File: src/rtl/divider_sequential_if.sv
// Handshake/data bundle for the sequential IEEE-754 single-precision divider.
// Master drives operands and start; slave returns status, result and flags.
interface divider_sequential_if;
  // start is sampled only while busy=0; busy stays high from the cycle after acceptance
  // until done; done is a one-cycle pulse, and result/flags hold until the next done.
  logic        start;
  logic [31:0] A;
  logic [31:0] B;
  logic        busy;
  logic        done;
  logic [31:0] result;
  logic        overflow;
  logic        underflow;
  logic        div_by_zero;

  modport master (
    output start, A, B,
    input  busy, done, result, overflow, underflow, div_by_zero
  );

  modport slave (
    input  start, A, B,
    output busy, done, result, overflow, underflow, div_by_zero
  );
endinterface

File: src/rtl/divider_sequential.sv
// Multi-cycle IEEE-754 single divider: restoring mantissa division, 26 quotient bits.
// Define DIV_ROUND_NEAREST_EN for round-to-nearest-even; the default build truncates.
module divider_sequential (
  input  logic                        clk,
  input  logic                        rst_n,
  divider_sequential_if.slave         dif,
  output logic [2:0]                  dbg_state
);

  typedef enum logic [2:0] {IDLE, UNPACK, DIVIDE, NORM, DONE} state_t;

  state_t             state;
  logic [31:0]        op_a;
  logic [31:0]        op_b;
  logic               sign;
  logic [23:0]        mant_b;
  logic signed [9:0]  exp_r;
  logic [25:0]        rem;
  logic [25:0]        quo;
  logic [4:0]         cnt;
  logic [31:0]        res_r;
  logic [2:0]         flags_r;

  logic               unpack_sign;
  logic               a_zero;
  logic               b_zero;
  logic signed [9:0]  exp_calc;
  logic [25:0]        rem_diff;
  logic               rem_ge;

  logic [22:0]        mant_n;
  logic signed [9:0]  exp_n;
  logic [22:0]        mant_f;
  logic signed [9:0]  exp_f;
  logic [31:0]        norm_res;
  logic [2:0]         norm_flags;
`ifdef DIV_ROUND_NEAREST_EN
  logic               guard;
  logic               sticky;
  logic               round_up;
  logic               carry;
`endif

  assign dbg_state   = state;
  assign unpack_sign = op_a[31] ^ op_b[31];
  assign a_zero      = (op_a[30:23] == 8'd0);
  assign b_zero      = (op_b[30:23] == 8'd0);
  assign exp_calc    = $signed({2'b00, op_a[30:23]}) - $signed({2'b00, op_b[30:23]}) + 10'sd127;
  assign rem_diff    = rem - {2'b00, mant_b};
  assign rem_ge      = (rem >= {2'b00, mant_b});

  // Quotient lies in (0.5, 2): q[25] picks which window holds the 23 fraction bits.
  always_comb begin
    if (quo[25]) begin
      mant_n = quo[24:2];
      exp_n  = exp_r;
    end else begin
      mant_n = quo[23:1];
      exp_n  = exp_r - 10'sd1;
    end
`ifdef DIV_ROUND_NEAREST_EN
    guard    = quo[25] ? quo[1] : quo[0];
    sticky   = (quo[25] & quo[0]) | (|rem);
    round_up = guard & (sticky | mant_n[0]);
    {carry, mant_f} = {1'b0, mant_n} + {23'd0, round_up};
    exp_f    = carry ? (exp_n + 10'sd1) : exp_n;
`else
    mant_f = mant_n;
    exp_f  = exp_n;
`endif
    if (exp_f >= 10'sd255) begin
      norm_res   = {sign, 8'hFF, 23'h0};
      norm_flags = 3'b100;
    end else if (exp_f <= 10'sd0) begin
      norm_res   = {sign, 31'h0};
      norm_flags = 3'b010;
    end else begin
      norm_res   = {sign, exp_f[7:0], mant_f};
      norm_flags = 3'b000;
    end
  end

  always_ff @(posedge clk or negedge rst_n) begin
    if (!rst_n) begin
      state           <= IDLE;
      op_a            <= '0;
      op_b            <= '0;
      sign            <= 1'b0;
      mant_b          <= '0;
      exp_r           <= '0;
      rem             <= '0;
      quo             <= '0;
      cnt             <= '0;
      res_r           <= '0;
      flags_r         <= '0;
      dif.busy        <= 1'b0;
      dif.done        <= 1'b0;
      dif.result      <= '0;
      dif.overflow    <= 1'b0;
      dif.underflow   <= 1'b0;
      dif.div_by_zero <= 1'b0;
    end else begin
      dif.done <= 1'b0;
      case (state)
        IDLE: begin
          if (dif.start) begin
            op_a     <= dif.A;
            op_b     <= dif.B;
            dif.busy <= 1'b1;
            state    <= UNPACK;
          end
        end
        UNPACK: begin
          sign   <= unpack_sign;
          mant_b <= {1'b1, op_b[22:0]};
          exp_r  <= exp_calc;
          rem    <= {2'b01, op_a[22:0]};
          quo    <= '0;
          cnt    <= '0;
          // Zero divisor takes priority over a zero dividend (0/0 reports div_by_zero).
          if (b_zero) begin
            res_r   <= {unpack_sign, 8'hFF, 23'h0};
            flags_r <= 3'b001;
            state   <= DONE;
          end else if (a_zero) begin
            res_r   <= {unpack_sign, 31'h0};
            flags_r <= 3'b000;
            state   <= DONE;
          end else begin
            state   <= DIVIDE;
          end
        end
        DIVIDE: begin
          if (rem_ge) begin
            quo <= {quo[24:0], 1'b1};
            rem <= {rem_diff[24:0], 1'b0};
          end else begin
            quo <= {quo[24:0], 1'b0};
            rem <= {rem[24:0], 1'b0};
          end
          if (cnt == 5'd25) begin
            cnt   <= '0;
            state <= NORM;
          end else begin
            cnt   <= cnt + 5'd1;
          end
        end
        NORM: begin
          res_r   <= norm_res;
          flags_r <= norm_flags;
          state   <= DONE;
        end
        DONE: begin
          dif.busy        <= 1'b0;
          dif.done        <= 1'b1;
          dif.result      <= res_r;
          dif.overflow    <= flags_r[2];
          dif.underflow   <= flags_r[1];
          dif.div_by_zero <= flags_r[0];
          state           <= IDLE;
        end
        default: state <= IDLE;
      endcase
    end
  end

endmodule

File: src/flat_wrapper.sv
// flat-port wrapper written by rule: the top's interface ports become plain ports
module divider_sequential_flat 
  (clk, rst_n, dbg_state, dif_start, dif_A, dif_B, dif_busy, dif_done, dif_result, dif_overflow, dif_underflow, dif_div_by_zero);
  divider_sequential_if dif_i ();
  input  logic clk;
  input  logic rst_n;
  output logic [2:0] dbg_state;
  input wire logic [$bits(dif_i.start)-1:0] dif_start;
  input wire logic [$bits(dif_i.A)-1:0] dif_A;
  input wire logic [$bits(dif_i.B)-1:0] dif_B;
  output wire logic [$bits(dif_i.busy)-1:0] dif_busy;
  output wire logic [$bits(dif_i.done)-1:0] dif_done;
  output wire logic [$bits(dif_i.result)-1:0] dif_result;
  output wire logic [$bits(dif_i.overflow)-1:0] dif_overflow;
  output wire logic [$bits(dif_i.underflow)-1:0] dif_underflow;
  output wire logic [$bits(dif_i.div_by_zero)-1:0] dif_div_by_zero;
  assign dif_i.start = dif_start;
  assign dif_i.A = dif_A;
  assign dif_i.B = dif_B;
  assign dif_busy = dif_i.busy;
  assign dif_done = dif_i.done;
  assign dif_result = dif_i.result;
  assign dif_overflow = dif_i.overflow;
  assign dif_underflow = dif_i.underflow;
  assign dif_div_by_zero = dif_i.div_by_zero;
  divider_sequential u_core (.clk(clk), .rst_n(rst_n), .dif(dif_i), .dbg_state(dbg_state));
endmodule
File: config.mk
export PLATFORM = ihp-sg13g2
export DESIGN_NAME = divider_sequential_flat
export DESIGN_NICKNAME = d
export VERILOG_FILES = /design/src/rtl/divider_sequential_if.sv /design/src/rtl/divider_sequential.sv /design/src/flat_wrapper.sv
export SDC_FILE = /design/constraint.sdc
export NUM_CORES = 1
export LEC_CHECK = 0
export BUFFER_PORTS_ARGS = -buffer_cell sg13g2_buf_2
export CAP_MARGIN = 15
export CORE_ASPECT_RATIO = 2
export CORE_UTILIZATION = 55
export CTS_BUF_LIST = sg13g2_buf_8
export CTS_CLUSTER_DIAMETER = 200
export DETAILED_ROUTE_END_ITERATION = 6
export PLACE_DENSITY = 0.86
export SETUP_SLACK_MARGIN = 0.3
export SYNTH_ARGS = -nofsm -noshare
export SYNTH_HDL_FRONTEND = slang
export SYNTH_SLANG_ARGS = --single-unit
export TNS_END_PERCENT = 10
File: constraint.sdc
create_clock -name clk -period 3.58 [get_ports clk]
set_clock_uncertainty 0.1 [all_clocks]
set_input_delay 0.716 -clock clk [delete_from_list [all_inputs] [get_ports clk]]
set_output_delay 0.716 -clock clk [all_outputs]
set_load 0.005 [all_outputs]
==> flow_summary_export.csv, run 1 <==
group,metric,value,unit
timing,setup_ws,1050,ps
synth,synth_common_cells,"dfrbpq_1, mux2_1, inv_1",
timing,tightest_slew,466,ps
pwr,p_leak,1050,nW
pwr,combPwrFrac,34.1,%
hold_path,hold_depth,2,
flow_run,cap_violations,0,
worst_setup_path,slowest_delay,290,ps
worst_setup_path,crit_buf_inv,2,
global_route,grt_remaining_overflow,0,
die,core-area,0.0372,mm^2
detailed_routing,postRouteAntennaNets,0,
final_layout,area_growth,9.60,%
worst_setup_path,critical-path-top-delay-family,"simple AND/OR/NAND/NOR gates",
final_layout,final_util,61.2,%
placement,portBuffers,106,
detailed_routing,initialDrtViolationCount,590,
timing,drv_fanout,0,
timing,final_max_slew_viol_count,0,
clock_network,cts_sinks,231,
synth,synth_seq_cells,231,
pwr,switching_share,29.3,%
worst_setup_path,r2r-end,"u_core.rem[6]$_DFFE_PN0P_",
die,die-area,0.0535,mm^2
synth,ys_seq_area_share,54.4,%
worst_setup_path,r2r_start,"u_core.mant_b[10]$_DFFE_PN0P_",
pwr,seq_power_share,51.5,%
synth,synth_flop_cell,"dfrbpq_1",
clock_network,cts_buffers,38,
clock_network,clk_path_buf_depth,3,
die,ioPinCount,107,
die,die_w,172,um
synth,ys_top_cells_by_area,"dfrbpq_1, mux2_1, xnor2_1",
worst_setup_path,start_kind,"flop",
timing,fmax,396,MHz
timing,tns,0,ps
clock_network,clk_pin_slew_worst_paths,30,ps
timing,finalCriticalPeriod,2530,ps
worst_setup_path,crit_type,"flop to flop",
detailed_routing,drcViolationCount,0,
worst_setup_path,cp_cell_sequence,"xor2_1, nor4_1, nand4_1, or4_2, nand3_1, a21o_1, a21oi_2, buf_1, buf_1, nor3_1, xnor2_1, a221oi_1",
synth,yosys.area.top_type,"dfrbpq_1",
synth,synth_top_area_share,54.4,%
clock_network,root_buffer,"buf_8",
worst_setup_path,cp.required,3600,ps
placement,dpl.cell_count,1242,
synth,synth.net_count,1177,
clock_network,cts_resized,0,
timing,slew_headroom,81.4,%
hold_path,min_to,"u_core.mant_b[6]$_DFFE_PN0P_",
final_layout,fin_nets,1349,
placement,hpwl,28000,um
pwr,p_clk_share,14.4,%
worst_setup_path,arrival,2550,ps
clock_network,clk_latency,280,ps
worst_setup_path,worst_setup_path_end_kind,"flop",
final_layout,fin_cells,1284,
hold_path,min_from,"u_core.op_b[6]$_DFFE_PN0P_",
worst_setup_path,critPathMaxFanout,8,
pwr,total_power,10.3,mW
pwr,intPower,7.27,mW
final_layout,num_antenna_cells,0,
detailed_routing,num_vias,8569,
global_route,track_usage,8.89,%
hold_path,hold_path_class,"flop to flop",
final_layout,final_layout_size_suffix_gt1_share,12.5,%
synth,synthCells,1110,
pwr,peakVddDrop,7.02,mV
synth,synth_area,0.0208,mm^2
global_route,antenna_found_initial,0,
synth,synth.distinct_cells,34,
timing,hold_slack,181,ps
clock_network,cts_tree,"built",
timing,finalCritPeriodShare,70.6,%
timing,setup_viol,0,
worst_setup_path,reg2regPathDepth,12,
synth,ys.warnings.count,1,
worst_setup_path,cp_num_cells,12,
clock_network,postCtsSetupBuffers,0,
detailed_routing,wl_per_cell,27.9,um
clock_network,cts-htree-levels,3,
timing,hold_viol_final,0,
detailed_routing,drt-total-wl,35800,um
detailed_routing,dr.pass1.iters,4,
die,die_h,310,um
placement,post-place-ws,1130,ps
die,tapCellCount,0,
clock_network,cts_hold_buffers,0,
global_route,first_global_vias,8125,
synth,synth.most_common_cell,"dfrbpq_1",
global_route,grt_pass1_wl,56000,um
pwr,powerDensity,451,mW/mm^2
placement,gp_congestion,0.498,
global_route,grt_max_degree,9,
worst_setup_path,crit_slowest_cell,"or4_2",
status,status,"complete, no violations",
pwr,p_switching,3.01,mW
placement,dpl_cell_area,0.0218,mm^2
detailed_routing,viasPerCell,6.67,
die,rows,72,
worst_setup_path,path_common_cell,"buf_1",
synth,syn_area_per_cell,18.7,um^2
die,initial_core_util,55.8,%
final_layout,fin_area,0.0228,mm^2
worst_setup_path,ff2ff_setup_slack,1050,ps
timing,rsz0062_at_grt,"no",
per-layer routing:
metal   routed length [um]  global-route usage (%)  share of wire, %
Metal5                   0                       0                 0
Metal4                2480                   0.565               6.9
Metal3               12200                    10.4                34
Metal2               21200                    26.0                59
worst max path at each step:
stage	startpoint	slack, ps	end
2_1_floorplan	u_core.rem[10]$_DFFE_PN0P_	1620	u_core.rem[22]$_DFFE_PN0P_
3_3_place_gp	u_core.mant_b[10]$_DFFE_PN0P_	1180	u_core.rem[6]$_DFFE_PN0P_
3_5_place_dp	u_core.mant_b[10]$_DFFE_PN0P_	1130	u_core.rem[6]$_DFFE_PN0P_
4_1_cts	u_core.mant_b[10]$_DFFE_PN0P_	1110	u_core.rem[6]$_DFFE_PN0P_
5_1_grt	u_core.mant_b[10]$_DFFE_PN0P_	890	u_core.rem[6]$_DFFE_PN0P_
6_report	u_core.mant_b[10]$_DFFE_PN0P_	1050	u_core.rem[6]$_DFFE_PN0P_
cell type report:
class                           count  area [um^2]
Fill cell                        1823        14400
Multi-Input combinational cell    705         8250
Inverter                           95          517
Clock buffer                       41          967
Clock inverter                      1         5.44
Timing Repair Buffer              211         1730
Sequential cell                   231        11300
kinds of logic (layout without fill, tap and decap cells):
| group | Yosys count | count (layout) | synth area share (%) |
|---|---|---|---|
| and+or+nand+nor | 268 | 268 | 11.5 |
| AOI/OAI and AO/OA | 229 | 229 | 11.2 |
| buffers and inverters | 174 | 348 | 5.88 |
| xor gates and xnor gates | 70 | 70 | 4.89 |
| muxes | 138 | 138 | 12.0 |
| DFF | 231 | 231 | 54.4 |
placed cells by master, fill, tap and decap left out:
cell type  synthesis  final
a21o_1             7      7
a21oi_1           58     58
a21oi_2            1      1
a221oi_1          23     23
a22oi_1           54     54
and2_1             7      7
and3_1             3      3
and4_1             2      2
buf_1             59    102
buf_2              9    109
buf_8              4     41
dfrbpq_1         231    231
inv_1             95     96
mux2_1           138    138
nand2_1           77     77
nand2b_1          38     38
nand3_1           10     10
nand3b_1           4      4
nand4_1            8      8
nor2_1            30     30
nor2b_1           25     25
nor2b_2            5      5
nor3_1            31     31
nor3_2             3      3
nor4_1            10     10
nor4_2             1      1
o21ai_1           86     86
or2_1              6      6
or3_1              2      2
or4_1              5      5
or4_2              1      1
xnor2_1           54     54
xor2_1            16     16
power groups by stage:
stage	Sequential [mW]	Combinational [mW]	Clock, mW
floorplan	5.08	2.91	0
global placement	5.29	3.36	0
detailed placement	5.33	3.47	0
CTS	5.30	3.49	1.50
global route	5.39	3.84	1.59
finish	5.30	3.51	1.48
state kept, by name (all words and copies together), names as in the netlist, 3 cells and up:
signal and flops:
u_core.exp_r 10, u_core.rem 26, u_core.flags_r 3, u_core.dbg_state 3, u_core.cnt 5, u_core.dif.result 32
u_core.op_b 32, u_core.mant_b 24, u_core.quo 26, u_core.op_a 32, u_core.res_r 32
tightest hold or removal path, delay by kind of cell (launching register included):
family / cells / cell delay (ps)
AOI/OAI and AO/OA: 1 / 40
DFF: 1 / 180
and+or+nand+nor: 1 / 40
Power figures use the tool's default switching activity.
==> inputs of run 2 (changes only) <==
==> constraint.sdc (replaced) <==
create_clock -name clk -period 2.4 [get_ports clk]
set_clock_uncertainty 0.1 [all_clocks]
set_input_delay 0.48 -clock clk [delete_from_list [all_inputs] [get_ports clk]]
set_output_delay 0.48 -clock clk [all_outputs]
set_load 0.005 [all_outputs]
==> run 2 against run 1 <==
Clock-buffer cell count unchanged; first-iteration DRC count increased by 7.8%; sequential share of layout area decreased by 1.2 points; critical endpoint is now u_core.rem[20]$_DFFE_PN0P_; cell count increased by 3.7%; final area increased by 2.6%; largest power group unchanged; critical path depth unchanged; global-route usage decreased by 0.17 points; via count increased by 1.1%; largest cell class unchanged; non-clock buffer count increased by 48; highest routed layer is now Metal5; core utilization increased by 1.6 points; hold slack got worse by 1.1 ps.
==> flow_summary_export.csv, run 2 (synthesis results as in run 1) <==
group,metric,value,unit
placement,portBuffers,106,
die,core-area,0.0372,mm^2
worst_setup_path,cp-startpoint,"u_core.mant_b[0]$_DFFE_PN0P_",
final_layout,num_antenna_cells,0,
final_layout,multi_input_area,0.00836,mm^2
detailed_routing,num_vias,8664,
final_layout,final_common_cell,"dfrbpq_1",
clock_network,cts_tree,"built",
pwr,peakVddDrop,8.85,mV
die,ioPinCount,107,
final_layout,area_growth,12.4,%
final_layout,final_cell_mix,"dfrbpq_1, mux2_1, buf_1, buf_2, inv_1",
global_route,first_global_vias,8275,
global_route,track_usage,8.73,%
worst_setup_path,cp.required,2440,ps
status,status,"complete, no violations",
timing,drv_fanout,0,
final_layout,seq_area,0.0113,mm^2
worst_setup_path,r2r_start,"u_core.mant_b[0]$_DFFE_PN0P_",
timing,setup_ws,244,ps
clock_network,cts_buffers,38,
detailed_routing,wl_per_cell,26.5,um
detailed_routing,initialDrtViolationCount,636,
pwr,powerDensity,676,mW/mm^2
timing,hold_viol_final,0,
worst_setup_path,r2r-end,"u_core.rem[20]$_DFFE_PN0P_",
die,tapCellCount,0,
final_layout,final_layout_size_suffix_gt1_share,15.7,%
detailed_routing,postRouteAntennaNets,0,
worst_setup_path,ff2ff_setup_slack,240,ps
global_route,grt_remaining_overflow,0,
final_layout,fillers,1771,
global_route,grt_max_degree,9,
timing,final_max_slew_viol_count,0,
placement,gp_congestion,0.484,
clock_network,clk_pin_slew_worst_paths,30,ps
timing,tns,0,ps
placement,post-place-ws,90.0,ps
clock_network,clk_path_buf_depth,3,
placement,hpwl,27100,um
timing,tightest_slew,431,ps
die,initial_core_util,55.8,%
worst_setup_path,start_kind,"flop",
timing,finalCriticalPeriod,2160,ps
detailed_routing,viasPerCell,6.50,
die,die_h,310,um
worst_setup_path,worst_setup_path_end_kind,"flop",
worst_setup_path,crit_type,"flop to flop",
detailed_routing,drcViolationCount,0,
worst_setup_path,cp-endpoint,"u_core.rem[20]$_DFFE_PN0P_",
timing,rsz0062_at_grt,"yes",
detailed_routing,dr.pass1.iters,5,
die,rows,72,
worst_setup_path,reg2regPathDepth,12,
flow_run,cap_violations,0,
timing,slew_headroom,82.8,%
timing,setup_viol,0,
timing,fmax,464,MHz
timing,finalCritPeriodShare,89.8,%
clock_network,root_buffer,"buf_8",
detailed_routing,drt-total-wl,35300,um
global_route,grt_pass1_wl,55200,um
die,die_w,172,um
global_route,antenna_found_initial,0,
worst_setup_path,arrival,2190,ps
clock_network,cts_sinks,231,
hold_path,hold_path_class,"flop to flop",
die,die-area,0.0535,mm^2
clock_network,cts-htree-levels,3,
pwr,p_leak,1030,nW
worst_setup_path,critPathMaxFanout,7,
clock_network,clk_latency,280,ps
final_layout,fin_nets,1397,
[run 2: cell types whose count changed in the layout (fill, tap and decap cells not counted), moves of 9 or more]
cell,before,now
nor3_1,31,22
dfrbpq_1,231,222
buf_2,109,118
dfrbpq_2,0,9
buf_1,102,133
nor3_2,3,12
[run 2: area by class of cell]
type,count,area share (%)
sequential,231,48.5
multi-input combinational,705,35.8
timing repair buffer,259,9.36
clock buffer,41,4.14
inverter,95,2.24
clock inverter,1,0.0233
[run 2: per-stage QoR]
step	total power [mW]	cell area [um^2]	instances	hold WS, ps	utilization [%]
after floorplan	11.9	20800	1110	162	-
after global placement	13.0	21900	1252	173	58.9
after detailed placement	13.2	21900	1252	177	58.9
after CTS	15.6	23200	1322	185	62.3
after global routing	16.6	23400	1332	202	62.8
final	15.8	23400	1332	180	62.8
[run 2: worst min path at each step]
| stage | slack (ps) | to | cells after the start | from |
|---|---|---|---|---|
| 5_1_grt | 200 | u_core.mant_b[8]$_DFFE_PN0P_ | 2 | u_core.op_b[8]$_DFFE_PN0P_ |
| 4_1_cts | 180 | u_core.res_r[31]$_DFFE_PN0P_ | 2 | u_core.res_r[31]$_DFFE_PN0P_ |
| 2_1_floorplan | 160 | u_core.res_r[31]$_DFFE_PN0P_ | 2 | u_core.res_r[31]$_DFFE_PN0P_ |
| 6_report | 180 | u_core.res_r[31]$_DFFE_PN0P_ | 2 | u_core.res_r[31]$_DFFE_PN0P_ |
| 3_5_place_dp | 180 | u_core.res_r[31]$_DFFE_PN0P_ | 2 | u_core.res_r[31]$_DFFE_PN0P_ |
| 3_3_place_gp | 170 | u_core.flags_r[1]$_DFFE_PN0P_ | 2 | u_core.flags_r[1]$_DFFE_PN0P_ |
[run 2: critical path: stages, from the launching register on]
cell	delay, ps
dfrbpq_1	180
nor2b_2	150
a221oi_1	150
a221oi_1	280
or4_2	190
nand3_1	100
a21o_2	190
nor4_2	140
buf_2	130
buf_4	120
nor3_2	50
xnor2_1	90
a221oi_1	150
[run 2: repair_timing]
action,4_1_cts,5_1_grt
hold buffers,0,0
pin swaps,14,15
resized for setup,28,13
hold endpoints to repair,0,0
setup buffers,28,10
endpoints found under the setup margin,25,46
[run 2: metal layers]
layer	routed length, um	share of wire (%)	track usage (%)	vias to the layer above
Metal1	-	-	-	4459
Metal2	20400	58	25.2	3840
Metal3	12000	34	10.3	363
Metal4	2850	8.1	0.727	2
Metal5	3	0.0085	0	-
[run 2: where the power goes]
| group | internal [mW] | switching (mW) | total [mW] |
|---|---|---|---|
| sequential | 7.13 | 0.781 | 7.91 |
| combinational | 2.78 | 2.91 | 5.69 |
| clock | 1.26 | 0.928 | 2.19 |
| total | 11.2 | 4.62 | 15.8 |
==> inputs of run 3 (changes only) <==
--- a/config.mk
+++ b/config.mk
@@ -8,11 +8,11 @@
 export BUFFER_PORTS_ARGS = -buffer_cell sg13g2_buf_2
 export CAP_MARGIN = 15
 export CORE_ASPECT_RATIO = 2
-export CORE_UTILIZATION = 55
+export CORE_UTILIZATION = 60
 export CTS_BUF_LIST = sg13g2_buf_8
 export CTS_CLUSTER_DIAMETER = 200
 export DETAILED_ROUTE_END_ITERATION = 6
-export PLACE_DENSITY = 0.86
+export PLACE_DENSITY = 0.92
 export SETUP_SLACK_MARGIN = 0.3
 export SYNTH_ARGS = -nofsm -noshare
 export SYNTH_HDL_FRONTEND = slang
==> run 3 against run 2 <==
Non-clock buffer count is 1 lower; hold slack better by 7.8 ps; core utilization increased by 5.5 points; fmax rose by 0.23%; power increased by 0.15%; cell count about the same; combinational power barely moved; sequential share of layout area rose by 0.053 points; setup slack gained 4.9 ps; clock power is essentially flat; global-route usage increased by 1.2 points; sequential power is essentially flat; largest power group unchanged.
==> flow_summary_export.csv, run 3 (synthesis results as in run 1) <==
group,metric,value,unit
placement,post-place-ws,21.2,ps
hold_path,hold_path_class,"flop to flop",
detailed_routing,wl_per_cell,27.9,um
final_layout,multi_input_area,0.00832,mm^2
pwr,powerDensity,677,mW/mm^2
status,status,"complete, no violations",
global_route,antenna_found_initial,0,
die,tapCellCount,0,
clock_network,clk_path_buf_depth,3,
worst_setup_path,r2r_start,"u_core.mant_b[2]$_DFFE_PN0P_",
pwr,combPwrFrac,35.9,%
final_layout,final_common_cell,"dfrbpq_1",
clock_network,cts-htree-levels,3,
worst_setup_path,start_kind,"flop",
placement,gp_congestion,0.487,
die,die-area,0.0497,mm^2
timing,finalCritPeriodShare,89.6,%
detailed_routing,drt-total-wl,37200,um
die,rows,69,
timing,final_max_slew_viol_count,0,
clock_network,cts_tree,"built",
timing,tightest_slew,307,ps
timing,hold_viol_final,0,
clock_network,cts_buffers,38,
worst_setup_path,worst_setup_path_end_kind,"flop",
detailed_routing,initialDrtViolationCount,599,
final_layout,area_growth,12.3,%
pwr,peakVddDrop,19.7,mV
worst_setup_path,arrival,2200,ps
detailed_routing,postRouteAntennaNets,0,
worst_setup_path,critPathMaxFanout,5,
global_route,first_global_vias,8309,
clock_network,clk_latency,280,ps
worst_setup_path,cp.required,2450,ps
die,die_w,167,um
pwr,p_leak,845,nW
detailed_routing,drcViolationCount,0,
pwr,intPower,11.1,mW
timing,setup_ws,249,ps
clock_network,cts_sinks,231,
final_layout,fin_nets,1396,
global_route,grt_remaining_overflow,0,
detailed_routing,viasPerCell,6.67,
flow_run,cap_violations,0,
timing,fmax,465,MHz
timing,finalCriticalPeriod,2150,ps
final_layout,fillers,1499,
hold_path,min_from,"u_core.op_b[8]$_DFFE_PN0P_",
pwr,p_clk_share,13.9,%
pwr,seq_power_share,50.2,%
final_layout,num_antenna_cells,0,
die,core-area,0.0342,mm^2
die,die_h,298,um
final_layout,seq_area,0.0113,mm^2
placement,hpwl,28700,um
timing,slew_headroom,87.8,%
clock_network,clk_pin_slew_worst_paths,30,ps
timing,tns,0,ps
global_route,track_usage,9.90,%
pwr,p_switching,4.67,mW
final_layout,final_layout_size_suffix_gt1_share,15.4,%
worst_setup_path,crit_type,"flop to flop",
global_route,grt_max_degree,9,
die,initial_core_util,60.8,%
placement,portBuffers,106,
pwr,switching_share,29.5,%
clock_network,cts_hold_buffers,0,
clock_network,root_buffer,"buf_8",
global_route,grt_pass1_wl,57400,um
die,ioPinCount,107,
detailed_routing,num_vias,8877,
timing,drv_fanout,0,
worst_setup_path,cp-startpoint,"u_core.mant_b[2]$_DFFE_PN0P_",
timing,setup_viol,0,
detailed_routing,dr.pass1.iters,5,
final_layout,final_cell_mix,"dfrbpq_1, mux2_1, buf_1, buf_2, inv_1",
timing,rsz0062_at_grt,"yes",
run 3: changes by cell type in the layout (fill, tap and decap cells not counted), sizes merged:
cell / previous run / this run
buf: 300 / 299
run 3: final timing paths:
| kind | slack (ps) | to | cells after the start |
|---|---|---|---|
| max | 250 | u_core.rem[24]$_DFFE_PN0P_ | 12 |
| max reg2reg | 250 | u_core.rem[24]$_DFFE_PN0P_ | 12 |
| min in group asynchronous | 470 | u_core.flags_r[2]$_DFFE_PN0P_ | 2 |
| max in group asynchronous | 1160 | u_core.op_b[5]$_DFFE_PN0P_ | 4 |
| min reg2reg | 190 | u_core.mant_b[8]$_DFFE_PN0P_ | 2 |
| min | 190 | u_core.mant_b[8]$_DFFE_PN0P_ | 2 |
run 3: area by class of cell:
type	count	area share, %
Sequential cell	231	48.5
Multi-Input combinational cell	705	35.7
Timing Repair Buffer	258	9.43
Clock buffer	41	4.14
Inverter	95	2.22
Clock inverter	1	0.0233
run 3: timing repair:
action,in CTS,in global routing
setup endpoints to repair,24,46
pin swaps,8,21
gates cloned,0,0
gates resized for setup,6,25
setup buffers,11,25
run 3: worst max-delay path: stages, from the launching register on:
cell,delay (ps)
dfrbpq_2,190
nand2b_2,120
o21ai_1,200
a221oi_1,210
or4_2,270
nand3_1,70
a21o_2,150
a21oi_2,120
buf_1,110
buf_1,90
nor3_1,180
xnor2_1,140
o21ai_1,70
run 3: through the flow:
step	power, mW	util, %	hold slack [ps]	instances	instance area (um^2)
2_1_floorplan	11.9	-	162	1110	20800
3_3_place_gp	12.9	64.2	171	1252	22000
3_5_place_dp	13.2	64.3	178	1253	22000
4_1_cts	15.5	67.4	188	1306	23000
5_1_grt	16.6	68.3	198	1331	23300
6_report	15.8	68.3	188	1331	23300
run 3: routing by layer:
metal / GRT usage, % / up-vias / wire length, um
Metal5: 0 / - / 40
Metal3: 11.5 / 446 / 12800
Metal2: 29.6 / 3961 / 20900
Metal4: 0.961 / 10 / 3420
Metal1: - / 4460 / -
run 3: power groups by stage:
stage	clock, mW	sequential, mW	combinational (mW)
final	2.20	7.94	5.68
after floorplan	0	7.58	4.34
after CTS	2.22	7.93	5.37
after global routing	2.36	8.07	6.20
after detailed placement	0	7.97	5.26
after global placement	0	7.91	5.04
